**src/rtl/mem_pkg.sv**
```systemverilog
// Shared types and helpers for the CPU/video memory slot arbiter.
package mem_pkg;

  localparam logic [15:0] ROM_BASE_DFLT = 16'hB000;

  typedef enum logic [1:0] {S_VA, S_VD, S_CA, S_CD} slot_state_t;

  typedef enum logic [1:0] {OwnIdle, OwnVid, OwnCpu} slot_owner_t;

  // Addresses at or above the ROM base decode to ROM.
  function automatic logic is_rom(input logic [15:0] adr, input logic [15:0] base);
    return adr >= base;
  endfunction

endpackage

```
**src/rtl/mem_rd_mux.sv**
```systemverilog
// RAM/ROM read-data select, driven by the region bit latched at slot issue.
module mem_rd_mux #(
  parameter int unsigned DAT_W = 8
) (
  input  logic             rom_sel,
  input  logic [DAT_W-1:0] ram_dat,
  input  logic [DAT_W-1:0] rom_dat,
  output logic [DAT_W-1:0] rd_dat
);

  assign rd_dat = rom_sel ? rom_dat : ram_dat;

endmodule

```
**src/rtl/mem_slot_arbiter.sv**
```systemverilog
// Four-slot time-division scheduler sharing one memory bus between CPU and video.
// Define MEM_SLOT_STEAL_EN to let the CPU take the video slot pair when video is idle.
module mem_slot_arbiter
  import mem_pkg::*;
#(
  parameter int unsigned      ADR_W    = 16,
  parameter int unsigned      DAT_W    = 8,
  parameter logic [ADR_W-1:0] ROM_BASE = ROM_BASE_DFLT
) (
  input  logic             mem_phi,
  input  logic             rst,
  input  logic             cpu_req,
  input  logic             cpu_we,
  input  logic [ADR_W-1:0] cpu_adr,
  input  logic [DAT_W-1:0] cpu_dbo,
  output logic             cpu_ack,
  output logic [DAT_W-1:0] cpu_dbi,
  input  logic             vid_req,
  input  logic [ADR_W-1:0] vid_adr,
  output logic             vid_ack,
  output logic [DAT_W-1:0] vid_dbi,
  output logic [ADR_W-1:0] mem_adr,
  output logic [DAT_W-1:0] mem_dbo,
  output logic             ram_we,
  input  logic [DAT_W-1:0] ram_dbo,
  input  logic [DAT_W-1:0] rom_dbo,
  output logic             cpu_phi,
  output logic             vid_phi,
  output logic             rom_wr_err
);

  slot_state_t state_q, state_d;
  slot_owner_t own_q, own_d;
  logic             wr_q, wr_d;
  logic             rom_q, rom_d;
  logic [ADR_W-1:0] mem_adr_q, mem_adr_d;
  logic [DAT_W-1:0] mem_dbo_q, mem_dbo_d;
  logic [DAT_W-1:0] cpu_dbi_q, cpu_dbi_d;
  logic [DAT_W-1:0] vid_dbi_q, vid_dbi_d;
  logic             ram_we_q, ram_we_d;
  logic             cpu_ack_q, cpu_ack_d;
  logic             vid_ack_q, vid_ack_d;
  logic             rom_wr_err_q, rom_wr_err_d;
  logic             cpu_issue, vid_issue;
  logic [DAT_W-1:0] rd_dat;

  mem_rd_mux #(
    .DAT_W(DAT_W)
  ) u_rd_mux (
    .rom_sel(rom_q),
    .ram_dat(ram_dbo),
    .rom_dat(rom_dbo),
    .rd_dat (rd_dat)
  );

  // State register
  always_ff @(posedge mem_phi or posedge rst) begin
    if (rst) state_q <= S_VA;
    else     state_q <= state_d;
  end

  // Next state: the wheel advances unconditionally
  always_comb begin
    state_d = S_VA;
    unique case (state_q)
      S_VA:    state_d = S_VD;
      S_VD:    state_d = S_CA;
      S_CA:    state_d = S_CD;
      S_CD:    state_d = S_VA;
      default: state_d = S_VA;
    endcase
  end

  // Outputs decoded from state
  always_comb begin
    vid_phi = (state_q == S_VD);
    cpu_phi = (state_q == S_CD);
  end

  // Every edge leaving a data slot both retires the current owner and issues the next slot.
  always_comb begin
    own_d        = own_q;
    wr_d         = wr_q;
    rom_d        = rom_q;
    mem_adr_d    = mem_adr_q;
    mem_dbo_d    = mem_dbo_q;
    cpu_dbi_d    = cpu_dbi_q;
    vid_dbi_d    = vid_dbi_q;
    ram_we_d     = 1'b0;
    cpu_ack_d    = 1'b0;
    vid_ack_d    = 1'b0;
    rom_wr_err_d = 1'b0;
    cpu_issue    = 1'b0;
    vid_issue    = 1'b0;
    if (state_q == S_VD || state_q == S_CD) begin
      case (own_q)
        OwnVid: begin
          vid_ack_d = 1'b1;
          vid_dbi_d = rd_dat;
        end
        OwnCpu: begin
          cpu_ack_d = 1'b1;
          if (!wr_q) cpu_dbi_d = rd_dat;
          else       rom_wr_err_d = rom_q;
        end
        default: ;
      endcase
      own_d = OwnIdle;
      if (state_q == S_CD) begin
        if (vid_req) vid_issue = 1'b1;
`ifdef MEM_SLOT_STEAL_EN
        else if (cpu_req) cpu_issue = 1'b1;
`endif
      end else begin
        // A stolen CPU access retiring on this edge still counts as in flight.
        cpu_issue = cpu_req && (own_q != OwnCpu);
      end
      if (vid_issue) begin
        own_d     = OwnVid;
        wr_d      = 1'b0;
        rom_d     = is_rom(vid_adr, ROM_BASE);
        mem_adr_d = vid_adr;
      end else if (cpu_issue) begin
        own_d     = OwnCpu;
        wr_d      = cpu_we;
        rom_d     = is_rom(cpu_adr, ROM_BASE);
        mem_adr_d = cpu_adr;
        if (cpu_we && !is_rom(cpu_adr, ROM_BASE)) begin
          ram_we_d  = 1'b1;
          mem_dbo_d = cpu_dbo;
        end
      end
    end
  end

  always_ff @(posedge mem_phi or posedge rst) begin
    if (rst) begin
      own_q        <= OwnIdle;
      wr_q         <= 1'b0;
      rom_q        <= 1'b0;
      mem_adr_q    <= '0;
      mem_dbo_q    <= '0;
      cpu_dbi_q    <= '0;
      vid_dbi_q    <= '0;
      ram_we_q     <= 1'b0;
      cpu_ack_q    <= 1'b0;
      vid_ack_q    <= 1'b0;
      rom_wr_err_q <= 1'b0;
    end else begin
      own_q        <= own_d;
      wr_q         <= wr_d;
      rom_q        <= rom_d;
      mem_adr_q    <= mem_adr_d;
      mem_dbo_q    <= mem_dbo_d;
      cpu_dbi_q    <= cpu_dbi_d;
      vid_dbi_q    <= vid_dbi_d;
      ram_we_q     <= ram_we_d;
      cpu_ack_q    <= cpu_ack_d;
      vid_ack_q    <= vid_ack_d;
      rom_wr_err_q <= rom_wr_err_d;
    end
  end

  assign mem_adr    = mem_adr_q;
  assign mem_dbo    = mem_dbo_q;
  assign cpu_dbi    = cpu_dbi_q;
  assign vid_dbi    = vid_dbi_q;
  assign ram_we     = ram_we_q;
  assign cpu_ack    = cpu_ack_q;
  assign vid_ack    = vid_ack_q;
  assign rom_wr_err = rom_wr_err_q;

endmodule
```
**config.mk**
```make
export PLATFORM = ihp-sg13g2
export DESIGN_NAME = mem_slot_arbiter
export DESIGN_NICKNAME = d
export VERILOG_FILES = /design/src/rtl/mem_pkg.sv /design/src/rtl/mem_rd_mux.sv /design/src/rtl/mem_slot_arbiter.sv
export SDC_FILE = /design/constraint.sdc
export NUM_CORES = 1
export LEC_CHECK = 0
export BUFFER_PORTS_ARGS = -buffer_cell sg13g2_buf_2
export CELL_PAD_IN_SITES_DETAIL_PLACEMENT = 1
export CELL_PAD_IN_SITES_GLOBAL_PLACEMENT = 1
export CORE_ASPECT_RATIO = 2
export CORE_MARGIN = 18
export CORE_UTILIZATION = 42
export DETAILED_ROUTE_END_ITERATION = 8
export GPL_TIMING_DRIVEN = 0
export PLACE_DENSITY = 0.87
export SLEW_MARGIN = 10
export SYNTH_ARGS = -nofsm -noshare
export SYNTH_HDL_FRONTEND = slang
export SYNTH_SLANG_ARGS = --single-unit
```
**constraint.sdc**
```tcl
create_clock -name mem_phi -period 4 [get_ports mem_phi]
set_input_delay 1.2 -clock mem_phi [delete_from_list [all_inputs] [get_ports mem_phi]]
set_output_delay 1.2 -clock mem_phi [all_outputs]
set_load 0.01 [all_outputs]
```
---- Word-level counts from Yosys, hierarchy flattened ----
Cells that the tools add are included.
cells by class
  $add $sub $neg .......................... 0
  multipliers ............................. 0
  div/mod/pow operators ................... 0
  $lt $le $gt $ge ......................... 2
  eq/ne operators ......................... 6
  shift-type cells ........................ 0
  multiplexer cells ....................... 26
  bitwise logic cells ..................... 2
  reductions and logical operators ........ 10
operators by type and width
  operator                                       number
  >= comparator 16 bit, second input constant    2
  2-to-1 mux 16 bit                              2
  2-to-1 mux 1 bit                               20
  2-to-1 mux 8 bit                               1
  one-hot mux 2 bit (4 select lines)             1
  == test 2 bit, second input constant           3
  == test 2 x 1 -> 1 bit, second input constant  2
  2-to-1 mux 2 bit                               2
  AND reduction 2 bit                            2
  AND reduction 4 bit                            1
  AND reduction 3 bit                            1
  logical AND 1 bit                              2
  zero test 2 bit                                1
  inequality test 2 bit, second input constant   1
  NOT 1 bit                                      2
  nonzero test 2 bit                             1
  zero test 1 bit                                1
  logical OR 1 bit                               1
storage, ports and cells
  register bits ........................... 50
  latch bits .............................. 0
  RAM bits ................................ 0
  memory bits (read-only) ................. 0
  input port bits ......................... 61
  output and inout bits ................... 46
  logic and storage cells ................. 58
  memories ................................ 0

---- Longest topological paths before layout ----
Gate-level depths: netlist of the first run.
  word-level depth ........................ 7
  gate-level depth with buffers ........... 6
  mapped depth without buffers ............ 4

---- Modules after synthesis ----
A second synthesis of the first run with hierarchy kept.
second synthesis, totals
  cell total of the unflattened synthesis .. 152
  area, all modules ....................... 4078.8 sq um
modules (own cells, without submodules)
  module            times used  cells an instance  area each (sq um)  seq. area each (sq um)
  mem_slot_arbiter  1           143                3888.3             2449.4
  mem_rd_mux        1           9                  190.5              0.0

---- Least setup slack after synthesis of the first run ----
No wires, ideal clock.
  kind .................................... in2reg
  start point ............................. input vid_req
  end point ............................... register mem_adr_q[10], in the netlist mem_adr[10]
  library setup time ...................... 0.122 ns
  arrival ................................. 1.814 ns
  data required time ...................... 3.878 ns
  setup slack ............................. 2.064 ns
  stages .................................. 5
  buffers on the path ..................... 2
  path through ............................ and3_1 buf_2 buf_8 mux2_1 mux2_1
between the ends
  word-level cells in the longest chain between the ends .. 5
  elaborated cells between the ends (all ways) .. 6
  those cells by class .................... mux: 4; reduce/logical: 2
RTL lines
  what                           line                     text
  start, declared                mem_slot_arbiter.sv:18   input logic vid_req,
  2-to-1 mux 1 bit (*)           mem_slot_arbiter.sv:110  if (vid_req) vid_issue = 1'b1;
  2-to-1 mux 1 bit (*)           mem_slot_arbiter.sv:109  if (state_q == S_CD) begin
  2-to-1 mux 1 bit (*)           mem_slot_arbiter.sv:95   if (state_q == S_VD || state_q == S_CD) begin
  nonzero test 2 bit (no line)   -
  AND reduction 2 bit (no line)  -
  end signal, assigned           mem_slot_arbiter.sv:153  mem_adr_q <= mem_adr_d;
  end, declared                  mem_slot_arbiter.sv:36   logic [ADR_W-1:0] mem_adr_q, mem_adr_d;
Mark *: on every way between the ends. The rest lies on a longest branch, timed or not. The select of a mux whose other input is x is not followed.
A chain may end at the register's enable or synchronous reset.

---- Worst setup path after layout of the first run ----
  start point ............................. input vid_req
  end point ............................... register mem_adr_q[8], in the netlist mem_adr[8]
The elaborated chain is that of the path after synthesis.

==> results of run 1 <==
-- final cells by class --
cell class | instances | area, sq um
timing repair buffer | 120 | 1063
clock inverter | 6 | 32.66
sequential | 50 | 2449
inverter | 6 | 47.17
clock buffer | 9 | 130.6
buffer | 7 | 94.35
fill | 599 | 4130
multi-input combinational | 90 | 1459
-- flip-flops by register name, summed over array words and instances, names as in the netlist --
name	count
mem_dbo	8
state_q	2
vid_dbi	8
vid_ack	1
wr_q	1
ram_we	1
cpu_dbi	8
rom_q	1
rom_wr_err	1
mem_adr	16
own_q	2
cpu_ack	1
-- metal layers --
metal,part of all wire [%],wire (microns)
Metal2,60,5676
Metal5,0,0
Metal4,2.0,190
Metal3,38,3599
-- layout by cell type (no fill, tap or decap), drive strengths merged, types with 3 or more instances in the layout --
cell,synthesis,final
buf,7,136
mux2,66,66
dfrbpq,50,50
inv,6,12
and2,3,3
o21ai,3,3
-- power breakdown --
part	internal (mW)	switching [mW]
Combinational	0.0939	0.0679
Sequential	0.743	0.0213
Clock	0.0875	0.110
-- metrics by stage --
step / std cells / total power, mW / hold slack (ns) / utilization [%] / instance area, sq um
final: 288 / 1.125 / 0.3135 / 56.10 / 5276
after detailed placement: 273 / 0.9380 / 0.3036 / 54.36 / 5113
after global routing: 288 / 1.168 / 0.3365 / 56.10 / 5276
after floorplan: 153 / 0.8459 / 0.2862 / - / 4050
after CTS: 288 / 1.134 / 0.3177 / 56.10 / 5276
after global placement: 259 / 0.9294 / 0.3043 / 53.28 / 5011
-- kinds of logic after synthesis --
family                 synth area share (%)
AO/OA/AOI/OAI                         1.523
XOR/XNOR                             0.3584
buffers and inverters                 3.495
flip-flops                            60.48
multiplexers                          29.61
AND/OR/NAND/NOR                       4.525
-- final timing paths --
path	from	endpoint	slack (ns)	cells past startpoint
max	vid_req	mem_adr[8]	1.75	8
min	wr_q	rom_wr_err	0.31	1
max reg2reg	state_q[0]	mem_adr[8]	2.43	7
min reg2reg	wr_q	rom_wr_err	0.31	1
max in group asynchronous	rst	vid_dbi[4]	2.04	5
min in group asynchronous	rst	rom_wr_err	1.39	3
==> impl_metrics.ini, run 1 <==
[setup_path]
start_kind = primary input
cp_num_buf_inv = 5
crit_chain = buf_2, and3_1, buf_2, buf_1, buf_8, buf_1, mux2_1, mux2_1
end_kind = flip-flop
slowest_delay_ns = 0.22
worstPathRequired_ns = 4.12
arrival_ns = 2.36
cp_max_fo = 8
cpLargestDelayFamily = buffers and inverters
path_class = in2reg
slowest_stage = buf_1

[global_route]
grt_pass1_vias = 1777
overflow = 0
grt_usage_pct = 7.212
grt_pass1_wl_microns = 13870
top_usage_layer = Metal2
metal4_usage_pct = 0.4090
gr-usage-metal3_pct = 9.523
metal2_usage_pct = 20.09
grt_max_degree = 9
antenna_found_initial = 0

[cts]
clkTransAtPathRegs_ns = 0.05
h-tree-depth = 3
root_buffer = buf_4
postCtsHoldBufs = 0
cts_buffers = 9
cts_resized = 0
cts_setup_buffers = 0
cts_sinks = 50
cts_tree = built
clockBufferDepth = 2
insertion_delay_ns = 0.23

[floorplanning]
rows = 36
dieWidth_microns = 105.4
tapCellCount = 0
io_pins = 107
die-height_microns = 174.9
floorplan.initialDensity_pct = 43.06
die-area_sq_mm = 0.01844
coreArea_sq_mm = 0.009406

[synthesis]
ys_top_cells_by_area = dfrbpq_1 (60%), mux2_1 (29%), buf_8 (1.2%), and2_1 (0.67%), o21ai_1 (0.67%)
synth_seq_area_share_pct = 60.48
synth_cells = 153
synth_nets = 214
netlist_area_sq_mm = 0.004050
yosys_warnings = 1
synth_cell_types = 26
synth-main-ff-cell = dfrbpq_1
synth_most_common_cell = mux2_1
avgSynthCellArea_sq_um = 26.47
yosys-top-cells-count = mux2_1 (65), dfrbpq_1 (50), inv_1 (4)
yosysTopAreaCell = dfrbpq_1
synth.top_cell.area_share_pct = 60.48
ys_ff_latch = 50

[finish]
areaGrowthSynthToFinish_pct = 30.29
drive_gt1_share_pct = 43.75
nNetsFinal = 345
n_antenna_cell = 0

[sta]
fin_crit_ns = 2.245
final.setup.worst_slack_ns = 1.755
timing.final.crit_share_pct = 56.13
slew_headroom_pct = 83.83
drv_fanout = 0
rsz0062_at_grt = no
tightest_slew_ns = 0.4055
setup_viol = 0
finClkSkew_ns = 0.005908
setup_tns_ns = 0
fmax_mhz = 445.4
finalHoldViolCount = 0
finalMaxSlewViolations = 0

[routing]
drt_iter0_markers = 82
final_antenna_net_count = 0
wire_per_inst_microns = 32.87
wirelength_microns = 9467
drc = 0
avgViaCountPerCell = 5.646
drt_first_pass_iters = 4
vias = 1626

[power]
leakagePower_nw = 268.0
p_per_area_mw_per_mm2 = 213.2
irDropWorstVdd_uv = 3577

[run]
maxCapViolations = 0

[place]
gp_congestion = 0.5655
dpl.hpwl_microns = 7901
dpl_worst_slack_ns = 1.491
portBuffers = 106

[hold_path]
hold_path.class = reg2reg

[outcome]
status = finished, final reports clean
(Power assumes the default switching activity.)
==> inputs of run 2 (changes only) <==
- ABC_AREA: unset -> 1
- CORE_UTILIZATION: 42 -> 38
- PLACE_DENSITY: 0.87 -> 0.82
- clock period: 4 -> 2.1 ns (I/O delays scaled with it)
==> run 2 against run 1 <==
Clock skew is 0.0029 ns lower; sequential power is 87% higher; die area rose by 11%; first-iteration DRC count grew 23%; core utilization is 4.9 points lower; area after synthesis grew 4.5%; worst hold slack worse by 0.025 ns; critical path depth up 1; synthesized cell count up 40%; non-clock buffer count increased by 8; critical endpoint is now mem_adr[6]; largest cell class unchanged.
==> impl_metrics.ini, run 2 <==
[floorplanning]
io_pins = 107
tapCellCount = 0
coreArea_sq_mm = 0.01090
dieWidth_microns = 110.6
die-area_sq_mm = 0.02049
floorplan.initialDensity_pct = 38.83
die-height_microns = 185.2
rows = 39

[finish]
final_util_pct = 51.17
areaGrowthSynthToFinish_pct = 31.78
final_common_cell = buf_2
drive_gt1_share_pct = 43.79
design_area_sq_mm = 0.005576
n_antenna_cell = 0
largest_reg_flops = 16
layout.cells.most_common_list = buf_2 (109), dfrbpq_1 (50), nand2_1 (30), mux2_1 (24), buf_1 (21)
nNetsFinal = 411

[power]
p_total_mw = 2.294
p_per_area_mw_per_mm2 = 411.5
irDropWorstVdd_uv = 2647
leakagePower_nw = 334.3

[synthesis]
yosys-top-cells-count = dfrbpq_1 (50), nand2_1 (30), mux2_1 (24)
avgSynthCellArea_sq_um = 19.77
synth_seq_area_share_pct = 57.89
synth_cell_types = 22
yosys_warnings = 1
synth.top_cell.area_share_pct = 57.89
netlist_area_sq_mm = 0.004231
ys_ff_latch = 50
synth_cells = 214
ys_top_cells_by_area = dfrbpq_1 (58%), mux2_1 (10%), nand2_1 (5.1%), a21oi_2 (4.5%), nor2_2 (4.1%)
synth_nets = 275
synth_most_common_cell = dfrbpq_1
yosysTopAreaCell = dfrbpq_1
synth-main-ff-cell = dfrbpq_1

[sta]
slew_headroom_pct = 88.62
rsz0062_at_grt = no
fmax_mhz = 598.8
drv_fanout = 0
finalHoldViolCount = 0
tightest_slew_ns = 0.2854
fin_crit_ns = 1.670
whs_ns = 0.2888
setup_viol = 0
finalMaxSlewViolations = 0
timing.final.crit_share_pct = 79.52
finClkSkew_ns = 0.002982

[place]
placed_cell_area_sq_mm = 0.005331
portBuffers = 106
gp_congestion = 0.5190
dpl.hpwl_microns = 8977

[cts]
clockBufferDepth = 2
cts_setup_buffers = 0
cts_tree = built
clkTransAtPathRegs_ns = 0.03
cts_resized = 0
cts_buffers = 9
cts_sinks = 50
insertion_delay_ns = 0.17
root_buffer = buf_8
postCtsHoldBufs = 0
h-tree-depth = 3

[routing]
drt_iter0_markers = 101
drt_first_pass_iters = 4
avgViaCountPerCell = 5.226
wirelength_microns = 10730
wire_per_inst_microns = 30.30
final_antenna_net_count = 0
drc = 0
vias = 1850

[setup_path]
slowest_stage = buf_1
cpLargestDelayFamily = buffers and inverters
arrival_ns = 1.72
start_kind = primary input
worstPathRequired_ns = 2.15
cp_max_fo = 8
cp_num_buf_inv = 6
slowest_delay_ns = 0.21
path_class = in2reg
end_kind = flip-flop
crit_chain = buf_2, nand3_1, buf_2, buf_4, buf_1, buf_4, buf_1, o21ai_1, a21oi_2

[global_route]
grt_pass1_wl_microns = 15950
overflow = 0
grt_max_degree = 9
grt_pass1_vias = 2054
antenna_found_initial = 0
grt_usage_pct = 7.590

[run]
maxCapViolations = 0

[hold_path]
hold_path.class = reg2reg

[outcome]
status = finished, final reports clean
[run 2: changes by cell type after synthesis, sizes merged, moves of 12 or more]
cell    previous run  this run
nand2              2        32
nor2               2        19
a21oi              1        18
nand2b             1        14
o21ai              3        16
mux2              66        24
nand3              1        13
[run 2: layout make-up]
| type | instances | area (sq um) |
|---|---|---|
| inverters | 10 | 59.88 |
| flip-flops and latches | 50 | 2449 |
| plain buffers | 10 | 141.5 |
| fillers | 768 | 5322 |
| clock inverters | 6 | 32.66 |
| repair buffers | 125 | 1100 |
| multi-input cells | 144 | 1580 |
| clock buffers | 9 | 212.3 |
[run 2: path summary, 6_finish.rpt]
kind / startpoint / to / slack (ns) / cells past startpoint
setup / recovery: vid_req / mem_adr[6] / 0.43 / 9
min in group asynchronous: rst / wr_q / 0.85 / 3
setup reg to reg: state_q[0] / mem_adr[6] / 0.67 / 8
max in group asynchronous: rst / cpu_dbi[3] / 0.72 / 5
hold / removal: mem_dbo[5] / mem_dbo[5] / 0.29 / 2
hold reg to reg: mem_dbo[5] / mem_dbo[5] / 0.29 / 2
[run 2: through the flow]
step           worst slack [ns]  TNS [ns]  cells
6_report                 0.4301         0    354
5_1_grt                  0.3284         0    354
4_1_cts                  0.4091         0    354
3_5_place_dp             0.2086         0    339
3_3_place_gp           -0.01018   -0.1408    320
2_1_floorplan            0.3876         0    214
[run 2: per-layer routing]
metal	GRT usage (%)	up-vias	wire (microns)	part of all wire, %
Metal5	0	-	0	0
Metal4	0	0	130	1.2
Metal3	9.378	16	3783	35
Metal2	22.87	799	6812	64
Metal1	-	1035	-	-
[run 2: cells by family after synthesis]
logic type / Yosys count / synth area share, %
AO/OA/AOI/OAI: 35 / 9.262
XOR/XNOR: 1 / 0.3431
buffers and inverters: 20 / 4.760
flip-flops: 50 / 57.89
multiplexers: 24 / 10.29
AND/OR/NAND/NOR: 84 / 17.45
[run 2: power by group]
part,switching [mW],internal [mW]
Combinational,0.141,0.157
Sequential,0.0360,1.40
Clock,0.238,0.324
Total,0.415,1.88
[run 2: tightest hold or removal path, cell delays in order, from the launching register on]
cell      delay [ns]
dfrbpq_1        0.17
nand2_1         0.04
nand2_1         0.04
==> inputs of run 3 (changes only) <==
- ABC_AREA: 1 -> 0
- CORE_UTILIZATION: 38 -> 39
- clock period: 2.1 -> 1.71 ns (I/O delays scaled with it)
==> run 3 against run 2 <==
Sequential cell count did not move; clock skew rose by 0.00073 ns; die area fell by 5.0%; cell count fell by 19%; register-to-register slack got worse by 0.52 ns; largest cell class unchanged; cell area fell by 3.9%; global-route usage fell by 0.72 points; setup slack got worse by 0.33 ns; critical path depth fell by 1; sequential power rose by 25%; clock power rose by 23%; critical path type unchanged.
==> impl_metrics.ini, run 3 (synthesis results as in run 1) <==
[floorplanning]
coreArea_sq_mm = 0.01000
floorplan.initialDensity_pct = 40.49
rows = 37
die-height_microns = 180.1
dieWidth_microns = 108.1
io_pins = 107
die-area_sq_mm = 0.01946
tapCellCount = 0

[sta]
whs_ns = 0.3149
setup_viol = 0
rsz0062_at_grt = no
tightest_slew_ns = 0.3990
finalHoldViolCount = 0
fin_crit_ns = 1.610
finalMaxSlewViolations = 0
setup_tns_ns = 0
slew_headroom_pct = 84.09
timing.final.crit_share_pct = 94.12
drv_fanout = 0
fmax_mhz = 621.3
finClkSkew_ns = 0.003709

[setup_path]
worstPathRequired_ns = 1.77
start_kind = primary input
path_class = in2reg
arrival_ns = 1.67
cp_max_fo = 8
end_kind = flip-flop

[finish]
final_util_pct = 53.56
layout.cells.most_common_list = buf_2 (108), mux2_1 (65), dfrbpq_1 (50), buf_1 (16), buf_8 (11)
largest_reg_flops = 16
fillers = 660
nNetsFinal = 345
areaGrowthSynthToFinish_pct = 32.30
design_area_sq_mm = 0.005358
n_antenna_cell = 0
drive_gt1_share_pct = 43.75
layout.cells.non_filler = 288
final_common_cell = buf_2

[routing]
drt_iter0_markers = 62
drt_first_pass_iters = 4
wirelength_microns = 9372
final_antenna_net_count = 0
vias = 1587
avgViaCountPerCell = 5.510
wire_per_inst_microns = 32.54
drc = 0

[cts]
cts_sinks = 50
h-tree-depth = 3
clockBufferDepth = 2
cts_tree = built
clkTransAtPathRegs_ns = 0.03
cts_resized = 0
insertion_delay_ns = 0.18
root_buffer = buf_8
cts_setup_buffers = 0
postCtsHoldBufs = 0
cts_buffers = 9

[power]
power_frac_comb_pct = 13.2
power_switching_mw = 0.4970
p_seq_share_pct = 62.7
power.share.switching_pct = 17.38
p_per_area_mw_per_mm2 = 533.8
internal_power_mw = 2.363
clockPowerShare_pct = 24.1
leakagePower_nw = 300.1
irDropWorstVdd_uv = 3873

[place]
portBuffers = 106
gp_congestion = 0.5542
place_inst = 273
placed_cell_area_sq_mm = 0.005113
dpl.hpwl_microns = 7875

[global_route]
grt_pass1_vias = 1747
antenna_found_initial = 0
grt_max_degree = 9
grt_pass1_wl_microns = 13910
overflow = 0
grt_usage_pct = 6.874

[outcome]
status = finished, final reports clean

[hold_path]
hold_path.class = reg2reg

[run]
maxCapViolations = 0
[run 3: cell count changes in the layout (fill, tap and decap cells not counted), moves of 12 or more]
cell / delta
a21oi_2: -13
mux2_1: +41
nand2_1: -28
nand2b_1: -13
nand3_1: -12
nor2_2: -16
o21ai_1: -13
[run 3: through the flow]
stage | total power, mW | worst slack, ns
final | 2.860 | 0.1005
after global routing | 2.955 | 0.004055
after CTS | 2.880 | 0.07471
after detailed placement | 2.190 | -0.1008
after global placement | 2.176 | -0.2700
after floorplan | 1.979 | 0.1146
[run 3: power groups by stage]
stage / Sequential (mW) / Combinational, mW / Clock [mW]
detailed placement: 1.81 / 0.384 / 0
CTS: 1.80 / 0.385 / 0.699
floorplan: 1.83 / 0.149 / 0
finish: 1.79 / 0.379 / 0.689
global route: 1.81 / 0.408 / 0.740
global placement: 1.81 / 0.368 / 0
[run 3: path summary, 6_finish.rpt]
kind,startpoint,end,slack (ns),depth (start not counted)
worst max register to register,state_q[0],mem_adr[8],0.15,7
max in group asynchronous,rst,mem_dbo[2],0.37,5
min in group asynchronous,rst,vid_dbi[1],0.76,3
worst min register to register,cpu_dbi[1],cpu_dbi[1],0.31,1
worst min-delay path,cpu_dbi[1],cpu_dbi[1],0.31,1
worst max-delay path,vid_req,mem_adr[8],0.10,8
[run 3: area by class of cell]
class                           count  area (sq um)  share of cell area, %
Multi-Input combinational cell     90          1459                  27.23
Sequential cell                    50          2449                  45.72
Timing Repair Buffer              120          1063                  19.84
Buffer                              7         94.35                  1.761
Clock buffer                        9         212.3                  3.962
Clock inverter                      6         32.66                 0.6095
Inverter                            6         47.17                 0.8805
[run 3: metal layers]
| metal | global-route usage (%) | up-vias | routed length [microns] |
|---|---|---|---|
| Metal1 | - | 858 | - |
| Metal5 | 0 | - | 0 |
| Metal4 | 0 | 0 | 21 |
| Metal3 | 9.197 | 4 | 3603 |
| Metal2 | 19.74 | 725 | 5747 |
[run 3: worst max-delay path, stage by stage]
cell	delay [ns]
buf_2	0.06
and3_1	0.12
buf_2	0.08
buf_1	0.23
buf_8	0.14
buf_1	0.20
mux2_1	0.22
mux2_1	0.11
